--- src/rtl/lcd_pkg.sv ---
// Shared constants and types for the LCD bus capture path: character codes,
// command encodings and the capture FSM state.
package lcd_pkg;

  localparam int         DEFAULT_WIDTH     = 16;
  localparam logic [7:0] CHAR_ZERO_DEFAULT = 8'h30;
  localparam logic [7:0] CHAR_ONE_DEFAULT  = 8'h31;

  localparam logic [7:0] CMD_CLEAR         = 8'h01;
  localparam logic [7:0] CMD_SET_ADDR      = 8'h80;
  localparam logic [7:0] CMD_SET_ADDR_MASK = 8'h80;

  typedef enum logic {
    IDLE    = 1'b0,
    COLLECT = 1'b1
  } cap_state_e;

  // Set-address commands carry the target position in the bits below the opcode flag.
  function automatic logic is_set_addr(input logic [7:0] code);
    return (code & CMD_SET_ADDR_MASK) == CMD_SET_ADDR;
  endfunction

  function automatic logic [7:0] set_addr_field(input logic [7:0] code);
    return code & ~CMD_SET_ADDR_MASK;
  endfunction

endpackage

--- src/rtl/lcd_strobe_detect.sv ---
// Samples the LCD bus while enable is high and flags the falling edge of enable,
// presenting the byte that was on the bus just before the edge.
module lcd_strobe_detect (
  input  logic       clk,
  input  logic       rst_n,
  input  logic [7:0] lcd_data,
  input  logic       lcd_enable,
  input  logic       lcd_rs,
  output logic       strobe,
  output logic [7:0] byte_data,
  output logic       byte_rs
);

  logic       en_q_reg;
  logic [7:0] data_q_reg;
  logic       rs_q_reg;

  always_ff @(posedge clk) begin
    if (!rst_n) begin
      en_q_reg   <= 1'b0;
      data_q_reg <= 8'h00;
      rs_q_reg   <= 1'b0;
    end else begin
      en_q_reg <= lcd_enable;
      // Bus contents are only meaningful while enable is high.
      if (lcd_enable) begin
        data_q_reg <= lcd_data;
        rs_q_reg   <= lcd_rs;
      end
    end
  end

  assign strobe    = en_q_reg & ~lcd_enable;
  assign byte_data = data_q_reg;
  assign byte_rs   = rs_q_reg;

endmodule

--- src/rtl/lcd_binary_capture.sv ---
// Snoops the LCD bus and rebuilds a displayed string of '0'/'1' characters into a
// binary word, flagging characters that are neither.
module lcd_binary_capture
  import lcd_pkg::*;
#(
  parameter int         WIDTH     = DEFAULT_WIDTH,
  parameter logic [7:0] CHAR_ZERO = CHAR_ZERO_DEFAULT,
  parameter logic [7:0] CHAR_ONE  = CHAR_ONE_DEFAULT
) (
  input  logic                     clk,
  input  logic                     rst_n,
  input  logic [7:0]               lcd_data,
  input  logic                     lcd_enable,
  input  logic                     lcd_rs,
  output logic [WIDTH-1:0]         binary_output,
  output logic                     word_valid,
  output logic                     word_err,
  output logic                     char_error,
  output logic [$clog2(WIDTH)-1:0] char_pos
);

  localparam int              POS_W    = $clog2(WIDTH);
  localparam logic [POS_W-1:0] LAST_POS = POS_W'(WIDTH - 1);

  logic       strobe;
  logic [7:0] byte_data;
  logic       byte_rs;

  lcd_strobe_detect u_strobe_detect (
    .clk        (clk),
    .rst_n      (rst_n),
    .lcd_data   (lcd_data),
    .lcd_enable (lcd_enable),
    .lcd_rs     (lcd_rs),
    .strobe     (strobe),
    .byte_data  (byte_data),
    .byte_rs    (byte_rs)
  );

  cap_state_e       state_reg, state_next;
  logic [POS_W-1:0] pos_reg, pos_next;
  logic [WIDTH-1:0] asm_reg, asm_next;
  logic             sticky_reg, sticky_next;
  logic [WIDTH-1:0] binary_output_reg;
  logic             word_valid_reg, word_err_reg, char_error_reg;

  // Byte decode
  logic       is_cmd, is_char;
  logic       cmd_clear, cmd_set_addr;
  logic [7:0] addr_field;
  logic       char_zero, char_one, char_write, char_bad;
  logic       word_done;
  logic       err_base, err_accum;

  assign is_cmd       = strobe & ~byte_rs;
  assign is_char      = strobe & byte_rs;
  assign addr_field   = set_addr_field(byte_data);
  assign cmd_clear    = is_cmd && (byte_data == CMD_CLEAR);
  assign cmd_set_addr = is_cmd && is_set_addr(byte_data) && (32'(addr_field) < WIDTH);

  assign char_zero  = is_char && (byte_data == CHAR_ZERO);
  assign char_one   = is_char && (byte_data == CHAR_ONE);
  assign char_write = char_zero | char_one;
  assign char_bad   = is_char & ~char_write;
  assign word_done  = is_char && (pos_reg == LAST_POS);
  assign err_accum  = err_base | char_bad;

  // Display position p maps to bit WIDTH-1-p so the leftmost character is the MSB.
  for (genvar gi = 0; gi < WIDTH; gi++) begin : g_asm_bit
    localparam logic [POS_W-1:0] BIT_POS = POS_W'(WIDTH - 1 - gi);
    assign asm_next[gi] = cmd_clear                          ? 1'b0 :
                          (char_write && pos_reg == BIT_POS) ? char_one :
                                                               asm_reg[gi];
  end

  always_comb begin
    pos_next = pos_reg;
    if (cmd_clear) begin
      pos_next = '0;
    end else if (cmd_set_addr) begin
      pos_next = POS_W'(addr_field);
    end else if (is_char) begin
      pos_next = (pos_reg == LAST_POS) ? '0 : pos_reg + POS_W'(1);
    end
  end

  always_comb begin
    sticky_next = sticky_reg;
    if (cmd_clear || word_done) begin
      sticky_next = 1'b0;
    end else if (is_char) begin
      sticky_next = err_accum;
    end
  end

  // FSM: state register
  always_ff @(posedge clk) begin
    if (!rst_n) begin
      state_reg <= IDLE;
    end else begin
      state_reg <= state_next;
    end
  end

  // FSM: next state
  always_comb begin
    state_next = state_reg;
    case (state_reg)
      IDLE: begin
        if (word_done) begin
          state_next = IDLE;
        end else if (cmd_set_addr || is_char) begin
          state_next = COLLECT;
        end
      end
      COLLECT: begin
        if (word_done || cmd_clear) begin
          state_next = IDLE;
        end
      end
      default: state_next = IDLE;
    endcase
  end

  // FSM: outputs -- an idle capture starts a fresh word, so no error history carries in.
  always_comb begin
    err_base = 1'b0;
    case (state_reg)
      IDLE:    err_base = 1'b0;
      COLLECT: err_base = sticky_reg;
      default: err_base = 1'b0;
    endcase
  end

  always_ff @(posedge clk) begin
    if (!rst_n) begin
      pos_reg           <= '0;
      asm_reg           <= '0;
      sticky_reg        <= 1'b0;
      binary_output_reg <= '0;
      word_valid_reg    <= 1'b0;
      word_err_reg      <= 1'b0;
      char_error_reg    <= 1'b0;
    end else begin
      pos_reg        <= pos_next;
      asm_reg        <= asm_next;
      sticky_reg     <= sticky_next;
      word_valid_reg <= word_done;
      char_error_reg <= char_bad;
      // Published word includes the final character written in this same cycle.
      if (word_done) begin
        binary_output_reg <= asm_next;
        word_err_reg      <= err_accum;
      end
    end
  end

  assign binary_output = binary_output_reg;
  assign word_valid    = word_valid_reg;
  assign word_err      = word_err_reg;
  assign char_error    = char_error_reg;
  assign char_pos      = pos_reg;

endmodule

--- config.mk ---
export PLATFORM = ihp-sg13g2
export DESIGN_NAME = lcd_binary_capture
export DESIGN_NICKNAME = d
export VERILOG_FILES = /design/src/rtl/lcd_pkg.sv /design/src/rtl/lcd_strobe_detect.sv /design/src/rtl/lcd_binary_capture.sv
export SDC_FILE = /design/constraint.sdc
export NUM_CORES = 1
export LEC_CHECK = 0
export BUFFER_PORTS_ARGS = -buffer_cell sg13g2_buf_2
export CORE_UTILIZATION = 55
export CTS_BUF_LIST = sg13g2_buf_2 sg13g2_buf_4 sg13g2_buf_8
export DETAILED_ROUTE_END_ITERATION = 12
export HOLD_SLACK_MARGIN = 0.12
export PLACE_DENSITY_LB_ADDON = 0.08
export SYNTH_ARGS = -nofsm -noshare
export SYNTH_HDL_FRONTEND = slang
export SYNTH_SLANG_ARGS = --single-unit
--- constraint.sdc ---
create_clock -name clk -period 1.9 [get_ports clk]
set_input_delay 0.38 -clock clk [delete_from_list [all_inputs] [get_ports clk]]
set_output_delay 0.38 -clock clk [all_outputs]
set_load 0.05 [all_outputs]
Word-level counts from Yosys, hierarchy flattened:

Index checks and enable logic that the tools add are counted.

* input bits: 12
* register bits after elaboration: 51
* output and inout port bits: 23
* word-level logic and storage cells: 110

* bitwise operators: 11
* equal/unequal tests: 18
* add/sub/neg operators: 1
* reductions and logical operators: 28
* order comparisons: 1
* mux-type cells: 40

Operators by type and width (count)
* $mux 1: 35
* $eq 4x4->1 const B: 8
* $logic_and 1x1->1: 22
* $eq 4x3->1 const B: 4
* $eq 8x6->1 const B: 2
* $mux 4: 3
* $eq 4x2->1 const B: 2
* $eq 8x1->1 const B: 1
* $lt 7x5->1 const B: 1
* $not 1->1: 5
* $add 4x1->4 const B: 1
* $and 1x1->1: 4
* $eq 4x1->1 const B: 1
* $logic_not 4->1: 1
* $pmux 1 s2: 2
* $reduce_or 2->1: 2
* $logic_or 1x1->1: 2
* $or 1x1->1: 2
* $reduce_bool 2->1: 1

Longest topological paths before layout:

Gate-level depths: netlist of the first run.

* word-level depth: 9
* gate-level depth with buffers: 7
* depth with buffers taken out: 5

Modules after synthesis:

From an unflattened synthesis of the first run, not the netlist that was laid out.

* cells, all modules: 248
* area total of the unflattened synthesis: 4441.7 µm²

Modules (own cells, without submodules)
* lcd_binary_capture: cells an instance 216, area an instance 3634.2 µm², seq. area each 2008.5 µm², times used 1
* lcd_strobe_detect: cells an instance 32, area an instance 807.4 µm², seq. area each 489.9 µm², times used 1

Worst setup path before layout of the first run:

OpenSTA, ideal clock, no wires.

* path type: input-to-reg
* start: input lcd_enable
* end: register binary_output_reg[15], in the netlist binary_output[15]
* library setup time: 129 ps
* data required time: 1771 ps
* arrival: 1156 ps
* path slack: 614 ps
* path buffers: 2
* cell stages on the path: 7
* path through: nand3b_1 buf_2 buf_4 nor4_2 a21oi_1 a21o_1 o21ai_1

* word-level cells in the longest chain between the ends: 8
* elaborated cells on any way between the ends: 12
* classes of those cells: mux: 2; bitwise: 5; reduce/logical: 5

RTL lines
* from (decl): line lcd_binary_capture.sv:13 `input logic lcd_enable,`
* $not 1->1 (*): line lcd_strobe_detect.sv:33 `assign strobe = en_q_reg & ~lcd_enable;`
* $and 1x1->1 (*): line lcd_strobe_detect.sv:33
* $and 1x1->1: line lcd_binary_capture.sv:56 `assign is_char = strobe & byte_rs;`
* $logic_and 1x1->1 (on tied branches): line lcd_binary_capture.sv:61, lcd_binary_capture.sv:62
* $or 1x1->1: line lcd_binary_capture.sv:63 `assign char_write = char_zero | char_one;`
* $logic_and 1x1->1: line lcd_binary_capture.sv:72 `(char_write && pos_reg == BIT_POS) ? char_one :`
* $mux 1: line lcd_binary_capture.sv:72
* $mux 1: line lcd_binary_capture.sv:71 `assign asm_next[gi] = cmd_clear ? 1'b0 :`
* to (signal assigned): line lcd_binary_capture.sv:152 `binary_output_reg <= asm_next;`
* to (decl): line lcd_binary_capture.sv:44 `logic [WIDTH-1:0] binary_output_reg;`

Mark *: on every way between the ends. The rest lies on a longest branch, timed or not.
A chain may end at the register's enable or synchronous reset.

Worst setup path after layout of the first run:

* start: input lcd_enable
* end: register binary_output_reg[13], in the netlist binary_output[13]

The elaborated chain is that of the path after synthesis.

==> impl_metrics.tcl, run 1 <==
set metrics [dict create \
    yosysTopAreaCellShare_pct 56.7 \
    hpwl_um 5490 \
    numCtsBuffers 9 \
    place_congestion 0.475 \
    seq_power_share_pct 75.1 \
    synth_comb_area_leader "simple AND/OR/NAND/NOR gates" \
    fin_crit_ns 1.42 \
    syn_area_per_cell_um2 18.0 \
    metal3WireLength_um 3220 \
    drive_gt1_share_pct 15.4 \
    tightest_slew_ns 0.358 \
    nets 359 \
    clkLatencyLatePin_ns 0.23 \
    num_vias 1863 \
    rows 23 \
    dr_wl_metal4_um 115 \
    cts.sinks 51 \
    fin_cells 350 \
    vdd_drop_max_uv 2660 \
    dpl.cell_count 336 \
    drtIter0Drc 124 \
    core_um2 7720 \
    status "finished, final reports clean" \
    route.detailed.drc 0 \
    reg2reg_setup_slack_ns 0.49 \
    pin_count 35 \
    rr_endpoint "asm_reg[9]" \
    detail_route.vias_per_cell 5.32 \
    period_share_pct 74.9 \
    cts_resized 0 \
    critPathLaunchType "input pin" \
    drv_fanout 0 \
    wl_per_cell_um 20.6 \
    slew_headroom_pct 85.7 \
    setup_viol 0 \
    power_w 0.00195 \
    cp-end-kind "flop" \
    tap_cells 0 \
    reg2reg_from "u_strobe_detect.byte_data[1]" \
    clk_pin_slew_ns 0.05 \
    cts-htree-levels 3 \
    diodes 0 \
    reg2reg_depth 5 \
    overflow 0 \
    power_frac_clock_pct 21.3 \
    hold_buffers 0 \
    yosys-mux-area-fraction_pct 2.88 \
    cts_root_buf "buf_4" \
    synthTopCellsByArea "dfrbpq_1 57%, a21oi_1 5.8%, nand2_1 4.9%" \
    synth_flop_cell "dfrbpq_1" \
    die-area_um2 15500 \
    finalHoldViolCount 0 \
    drt-metal2-wl_um 3860 \
    start_util_pct 57.1 \
    holdCritStartpoint "binary_output[13]" \
    synth_xor_area_share_pct 0 \
    ys_seq_area_share_pct 56.7 \
    crit_required_ns 2.00 \
    swShare_pct 14.7 \
    hold_depth 2 \
    cts_setup_buffers 0 \
    comb_power_share_pct 3.5 \
    ys_warn_count 1 \
    netlist_instances 245 \
    skew_ns 0.00711 \
    rsz0062_at_grt "false" \
    cap_violations 0 \
    drv_slew 0 \
    cp_max_fo 8 \
    syn_to_final_growth_pct 18.9 \
    tns_ns 0 \
    p_leak_nw 175 \
    max_freq_mhz 703 \
    die_w_um 125 \
    ys_top_cells_by_count "51 x dfrbpq_1, 30 x nand2_1, 28 x a21oi_1" \
    p_per_area_nw_per_um2 373 \
    synthSimpleGateAreaFrac_pct 24.5 \
    critPathKind "input pin to flop" \
    highest_layer "Metal4" \
    ys_ff_latch 51 \
    synth_compound_area_share_pct 11.9 \
    ys_types 30 \
    cts_tree "built" \
    clockBufferDepth 2 \
    fin_util_pct 67.9 \
    synth_top_area_cell "dfrbpq_1" \
    ant_nets 0 \
    drt-total-wl_um 7190 \
    antenna_found_initial 0 \
    io_buffer_count 34 \
    grt_pass1_vias 1911 \
    dr.pass1.iters 4 \
    whs_ns 0.285 \
    synth.cell_area_um2 4410 \
    synth_most_common_cell "dfrbpq_1" \
    grt_usage_pct 6.49 \
    p_sw_w 0.000288 \
    die_y_um 125 \
    grt_pass1_wl_um 11300 \
    holdPathEnd "binary_output[13]" \
    critical_path_arrival_ns 1.53 \
    power.internal_w 0.00167 \
    grt_max_degree 9 \
    hold_class "flop to flop" \
]
-- stage by stage --
| step | area [um^2] | setup WS [ns] |
|---|---|---|
| 4_1_cts | 5240 | 0.484 |
| 3_5_place_dp | 5080 | 0.251 |
| 3_3_place_gp | 5080 | 0.297 |
| 2_1_floorplan | 4770 | 0.614 |
| 5_1_grt | 5240 | 0.366 |
| 6_report | 5240 | 0.478 |
-- cell families (layout without fill, tap and decap cells) --
logic type | Yosys count | after routing
other cells | 1 | 51
flops | 51 | 51
simple gates | 116 | 116
compound gates | 53 | 53
mux | 7 | 7
buf+inv | 17 | 72
-- final cells by class --
class	count	area, um^2
Sequential cell	51	2500
Clock inverter	5	27.2
Timing Repair Buffer	54	455
Inverter	4	23.6
Clock buffer	9	131
Multi-Input combinational cell	176	1730
Fill cell	387	2480
Tie cell	51	370
-- power groups by stage --
stage	clock, W	sequential, W	combinational [W]
6_report	0.000416	0.00147	0.0000693
5_1_grt	0.000463	0.00147	0.0000780
4_1_cts	0.000430	0.00147	0.0000677
3_5_place_dp	0	0.00149	0.0000675
3_3_place_gp	0	0.00149	0.0000662
2_1_floorplan	0	0.00149	0.0000512
-- critical path, cell delays in order --
cell and delay (ns):
buf_2 0.08, nand3b_1 0.21, buf_2 0.18, buf_1 0.11
nor4_2 0.24, a21oi_1 0.11, a21o_1 0.14, o21ai_1 0.07
-- metal layers --
metal / up-vias / global-route usage (%)
Metal5: - / 0
Metal2: 811 / 16.6
Metal3: 27 / 10.2
Metal4: 0 / 0
Metal1: 1025 / -
-- worst max-delay path by stage --
stage	depth (start not counted)	end	startpoint
2_1_floorplan	7	binary_output[15]	lcd_enable
3_3_place_gp	8	binary_output[5]	lcd_enable
5_1_grt	7	binary_output[5]	u_strobe_detect.byte_rs
6_report	8	binary_output[13]	lcd_enable
4_1_cts	5	asm_reg[9]	u_strobe_detect.byte_data[1]
3_5_place_dp	7	asm_reg[9]	lcd_enable
-- placed cells by master (no fill, tap or decap), types with 2 or more instances in the layout --
master / n
or2_1: 2
mux2_1: 7
buf_1: 19
dfrbpq_1: 51
nor3_1: 5
inv_1: 8
nand2b_1: 19
a21o_1: 11
nor2b_1: 11
a21oi_1: 28
buf_2: 35
nand3_1: 3
nand4_1: 2
nor2_1: 17
nand3b_1: 2
nor4_1: 2
and2_1: 11
o21ai_1: 13
nand2_1: 30
tiehi: 51
buf_4: 9
nor4_2: 6
and3_1: 2
Note: power is estimated with default switching activity, not from simulation.
==> run 2: changes to the inputs <==
--- a/config.mk
+++ b/config.mk
@@ -6,7 +6,7 @@
 export NUM_CORES = 1
 export LEC_CHECK = 0
 export BUFFER_PORTS_ARGS = -buffer_cell sg13g2_buf_2
-export CORE_UTILIZATION = 55
+export CORE_UTILIZATION = 53
 export CTS_BUF_LIST = sg13g2_buf_2 sg13g2_buf_4 sg13g2_buf_8
 export DETAILED_ROUTE_END_ITERATION = 12
 export HOLD_SLACK_MARGIN = 0.12
==> constraint.sdc (replaced) <==
create_clock -name clk -period 1.3 [get_ports clk]
set_input_delay 0.26 -clock clk [delete_from_list [all_inputs] [get_ports clk]]
set_output_delay 0.26 -clock clk [all_outputs]
set_load 0.05 [all_outputs]
==> run 2 against run 1 <==
  * Core utilization is 1.9 points higher
  * Clock skew is 0.0031 ns lower
  * Wire length is 2.2% lower
  * Sequential power is 46% higher
  * Largest power group unchanged
  * Hold slack worse by 0.089 ns
  * Critical path type is now flop to flop
  * Sequential cell count stayed put
  * Worst setup slack worse by 0.45 ns
==> impl_metrics.tcl, run 2 (synthesis results as in run 1) <==
set metrics [dict create \
    grt_use_metal3_pct 10.2 \
    place_congestion 0.474 \
    grt_max_degree 9 \
    num-fill-cells 399 \
    cap_violations 0 \
    diodes 0 \
    drtIter0Drc 161 \
    place_area_um2 5250 \
    design_area_um2 5500 \
    core_um2 7890 \
    dr.pass1.iters 4 \
    slew_headroom_pct 90.2 \
    cp_slowest_stage_delay_ns 0.26 \
    nets 380 \
    p_per_area_nw_per_um2 522 \
    fin_crit_ns 1.27 \
    rows 23 \
    crit_buf_inv 2 \
    wl_per_cell_um 19.0 \
    critPathKind "flop to flop" \
    grtUsagemetal4_pct 0.0599 \
    drive_gt1_share_pct 19.7 \
    max_freq_mhz 785 \
    power_w 0.00287 \
    clkLatencyLatePin_ns 0.23 \
    tightest_slew_ns 0.245 \
    dpl.cell_count 351 \
    grt_pass1_wl_um 11700 \
    hold_buffers 0 \
    die_w_um 126 \
    cts.sinks 51 \
    cp_max_fo 4 \
    ant_nets 0 \
    cts-htree-levels 3 \
    drt-total-wl_um 7040 \
    hpwl_um 5520 \
    numCtsBuffers 9 \
    mostFrequentLayoutCell "tiehi" \
    drv_fanout 0 \
    finalHoldViolCount 0 \
    grt_busiest_layer "Metal2" \
    cp_slowest_cell "or4_1" \
    critPathLaunchType "flop" \
    cp-end-kind "flop" \
    tns_ns 0 \
    crit_family "simple AND/OR/NAND/NOR gates" \
    p_leak_nw 171 \
    rsz0062_at_grt "true" \
    num_vias 1923 \
    reg2reg_setup_slack_ns 0.03 \
    worstPathCellList "or4_1 -> buf_2 -> nor4_2 -> buf_2 -> nand2_1 -> mux2_1 -> nor2b_1" \
    overflow 0 \
    status "finished, final reports clean" \
    grt_usage_pct 6.66 \
    die_y_um 126 \
    antenna_found_initial 0 \
    detail_route.vias_per_cell 5.18 \
    clockBufferDepth 2 \
    route.detailed.drc 0 \
    start_util_pct 55.9 \
    hold_class "input pin to flop" \
    fin_cells 371 \
    cts_tree "built" \
    pin_count 35 \
    cts_root_buf "buf_4" \
    critical_path_arrival_ns 1.38 \
    final_cell_mix "51 x tiehi, 48 x dfrbpq_1, 43 x buf_2" \
    path_common_cell "buf_2" \
    metal2_usage_pct 17.2 \
    syn_to_final_growth_pct 24.8 \
    setup_viol 0 \
    io_buffer_count 34 \
    clk_pin_slew_ns 0.05 \
    vdd_drop_max_uv 6800 \
    skew_ns 0.00397 \
    tap_cells 0 \
    die-area_um2 15900 \
    period_share_pct 98.0 \
    drv_slew 0 \
    crit_required_ns 1.41 \
    grt_pass1_vias 1964 \
]
run 2: cell types whose count changed in the layout (fill, tap and decap cells not counted), sizes merged:
cell / previous run / this run
buf: 63 / 84
run 2: what timing repair did:
item,in CTS,in global routing
endpoints found under the setup margin,0,32
resized for setup,0,13
setup buffers,0,6
run 2: path summary, 6_finish.rpt:
kind / startpoint / endpoint / depth (start not counted)
setup / recovery: u_strobe_detect.byte_data[7] / asm_reg[3] / 7
hold / removal: lcd_data[0] / u_strobe_detect.byte_data[0] / 3
setup reg to reg: u_strobe_detect.byte_data[7] / asm_reg[3] / 7
hold reg to reg: binary_output[7] / binary_output[7] / 2
run 2: through the flow:
step	hold slack [ns]	worst slack, ns	util, %
final	0.197	0.0259	69.7
after global routing	0.171	-0.0635	69.7
after CTS	0.185	0.00697	68.6
after detailed placement	0.276	-0.0884	66.6
after global placement	0.273	-0.0683	66.6
after floorplan	0.291	0.0624	-
run 2: power breakdown:
part           internal, W  switching, W  total [W]
logic            0.0000500     0.0000748   0.000125
registers          0.00214    0.00000784    0.00214
clock network     0.000267      0.000335   0.000602
total              0.00245      0.000418    0.00287
run 2: final cells by class:
cell class,count,area (um^2),area share (%)
Inverter,4,23.6,0.429
Sequential cell,51,2500,45.5
Clock buffer,9,131,2.38
Timing Repair Buffer,75,677,12.3
Tie cell,51,370,6.73
Multi-Input combinational cell,176,1770,32.1
Clock inverter,5,27.2,0.495
run 2: layer usage:
| layer | wire length, um | up-vias | share of wire [%] |
|---|---|---|---|
| Metal5 | 0 | - | 0 |
| Metal4 | 169 | 0 | 2.4 |
| Metal3 | 3070 | 33 | 44 |
| Metal2 | 3800 | 821 | 54 |
| Metal1 | - | 1069 | - |
run 2: worst register-to-register path, stage delays in order, from the launching register on:
cell and delay [ns]:
dfrbpq_1 0.18, or4_1 0.26, buf_2 0.11, nor4_2 0.14, buf_2 0.14, nand2_1 0.07
mux2_1 0.15, nor2b_1 0.10
==> run 3: changes to the inputs <==
--- a/config.mk
+++ b/config.mk
@@ -6,7 +6,7 @@
 export NUM_CORES = 1
 export LEC_CHECK = 0
 export BUFFER_PORTS_ARGS = -buffer_cell sg13g2_buf_2
-export CORE_UTILIZATION = 53
+export CORE_UTILIZATION = 55
 export CTS_BUF_LIST = sg13g2_buf_2 sg13g2_buf_4 sg13g2_buf_8
 export DETAILED_ROUTE_END_ITERATION = 12
 export HOLD_SLACK_MARGIN = 0.12
==> constraint.sdc (replaced) <==
create_clock -name clk -period 1.6 [get_ports clk]
set_input_delay 0.32 -clock clk [delete_from_list [all_inputs] [get_ports clk]]
set_output_delay 0.32 -clock clk [all_outputs]
set_load 0.05 [all_outputs]
==> run 3 against run 2 <==
  * Worst setup slack improved by 0.22 ns
  * Clock power decreased by 18%
  * Clock skew increased by 0.0024 ns
  * Sequential cell count unchanged
  * Sequential power decreased by 19%
  * Global-route usage increased by 0.16 points
  * Highest routed layer unchanged
==> impl_metrics.tcl, run 3 (synthesis results as in run 1) <==
set metrics [dict create \
    seqCellArea_um2 2500 \
    core_um2 7720 \
    grt_pass1_vias 1984 \
    start_util_pct 57.1 \
    drive_gt1_share_pct 16.0 \
    max_freq_mhz 736 \
    grt_usage_pct 6.81 \
    place_congestion 0.474 \
    hold_buffers 0 \
    tns_ns 0 \
    diodes 0 \
    cp-end-kind "flop" \
    power.internal_w 0.00198 \
    antenna_found_initial 0 \
    route.detailed.drc 0 \
    io_buffer_count 34 \
    drv_slew 0 \
    cts_tree "built" \
    drv_fanout 0 \
    seq_power_share_pct 75.2 \
    clockBufferDepth 2 \
    cts_root_buf "buf_4" \
    drt-total-wl_um 7200 \
    whs_ns 0.264 \
    setup_viol 0 \
    critical_path_arrival_ns 1.47 \
    critPathKind "flop to flop" \
    tightest_slew_ns 0.276 \
    multi_input_area_um2 1730 \
    hpwl_um 5650 \
    cap_violations 0 \
    hold_class "input pin to flop" \
    crit_required_ns 1.71 \
    die-area_um2 15500 \
    clkLatencyLatePin_ns 0.23 \
    final_cell_mix "51 x dfrbpq_1, 51 x tiehi, 36 x buf_2" \
    die_y_um 125 \
    numCtsBuffers 9 \
    syn_to_final_growth_pct 18.9 \
    nets 358 \
    overflow 0 \
    cp_max_fo 7 \
    critPathLaunchType "flop" \
    rows 23 \
    finalHoldViolCount 0 \
    slew_headroom_pct 89.0 \
    dr_wl_metal4_um 153 \
    num-fill-cells 395 \
    comb_power_share_pct 3.6 \
    vdd_drop_max_uv 3910 \
    num_vias 1895 \
    grt_pass1_wl_um 12100 \
    pin_count 35 \
    grt_max_degree 9 \
    clk_pin_slew_ns 0.05 \
    rsz0062_at_grt "false" \
    p_per_area_nw_per_um2 442 \
    fin_util_pct 67.9 \
    period_share_pct 84.9 \
    fin_cells 349 \
    wl_per_cell_um 20.6 \
    tap_cells 0 \
    drt-metal2-wl_um 4020 \
    metal3WireLength_um 3030 \
    ant_nets 0 \
    die_w_um 125 \
    swShare_pct 14.6 \
    drtIter0Drc 93 \
    power_frac_clock_pct 21.2 \
    skew_ns 0.00638 \
    cts_resized 0 \
    detail_route.vias_per_cell 5.43 \
    dpl.cell_count 335 \
    cts_setup_buffers 0 \
    cts.sinks 51 \
    fin_crit_ns 1.36 \
    status "finished, final reports clean" \
    p_sw_w 0.000338 \
    dr.pass1.iters 4 \
    p_leak_nw 175 \
    cts-htree-levels 3 \
]
==> run 3: final cells by class <==
class                   instances  share of cell area, %
tie cells                      51                   7.06
clock inverters                 5                  0.519
inverters                       4                  0.450
flip-flops and latches         51                   47.7
repair buffers                 53                   8.72
clock buffers                   9                   2.49
multi-input cells             176                   33.1
==> run 3: metrics by stage <==
step	setup WS, ns	cell area [um^2]	total power, W
after detailed placement	0.114	5080	0.00185
after floorplan	0.362	4770	0.00183
after global placement	0.165	5080	0.00185
after global routing	0.0910	5240	0.00239
after CTS	0.239	5240	0.00233
final	0.242	5240	0.00232
==> run 3: power groups by stage <==
stage / clock (W) / sequential (W) / combinational (W)
6_report: 0.000491 / 0.00174 / 0.0000830
5_1_grt: 0.000552 / 0.00174 / 0.0000943
4_1_cts: 0.000509 / 0.00174 / 0.0000811
3_5_place_dp: 0 / 0.00177 / 0.0000809
3_3_place_gp: 0 / 0.00177 / 0.0000791
2_1_floorplan: 0 / 0.00177 / 0.0000607
==> run 3: final timing paths <==
kind / from / endpoint / slack [ns] / cells past startpoint
worst min register to register: binary_output[14] / binary_output[14] / 0.28 / 2
worst min-delay path: lcd_data[2] / u_strobe_detect.byte_data[2] / 0.26 / 3
worst max-delay path: u_strobe_detect.byte_data[1] / binary_output[10] / 0.24 / 5
worst max register to register: u_strobe_detect.byte_data[1] / binary_output[10] / 0.24 / 5
==> run 3: critical path: stages, from the launching register on <==
cell and delay [ns]:
dfrbpq_1 0.22, or4_1 0.36, nor4_2 0.29, nand2_1 0.12
mux2_1 0.16, a21o_1 0.11
==> run 3: per-layer routing <==
metal	GRT usage, %	share of wire [%]
Metal4	0	2.1
Metal5	0	0
Metal2	18.4	56
Metal3	9.91	42
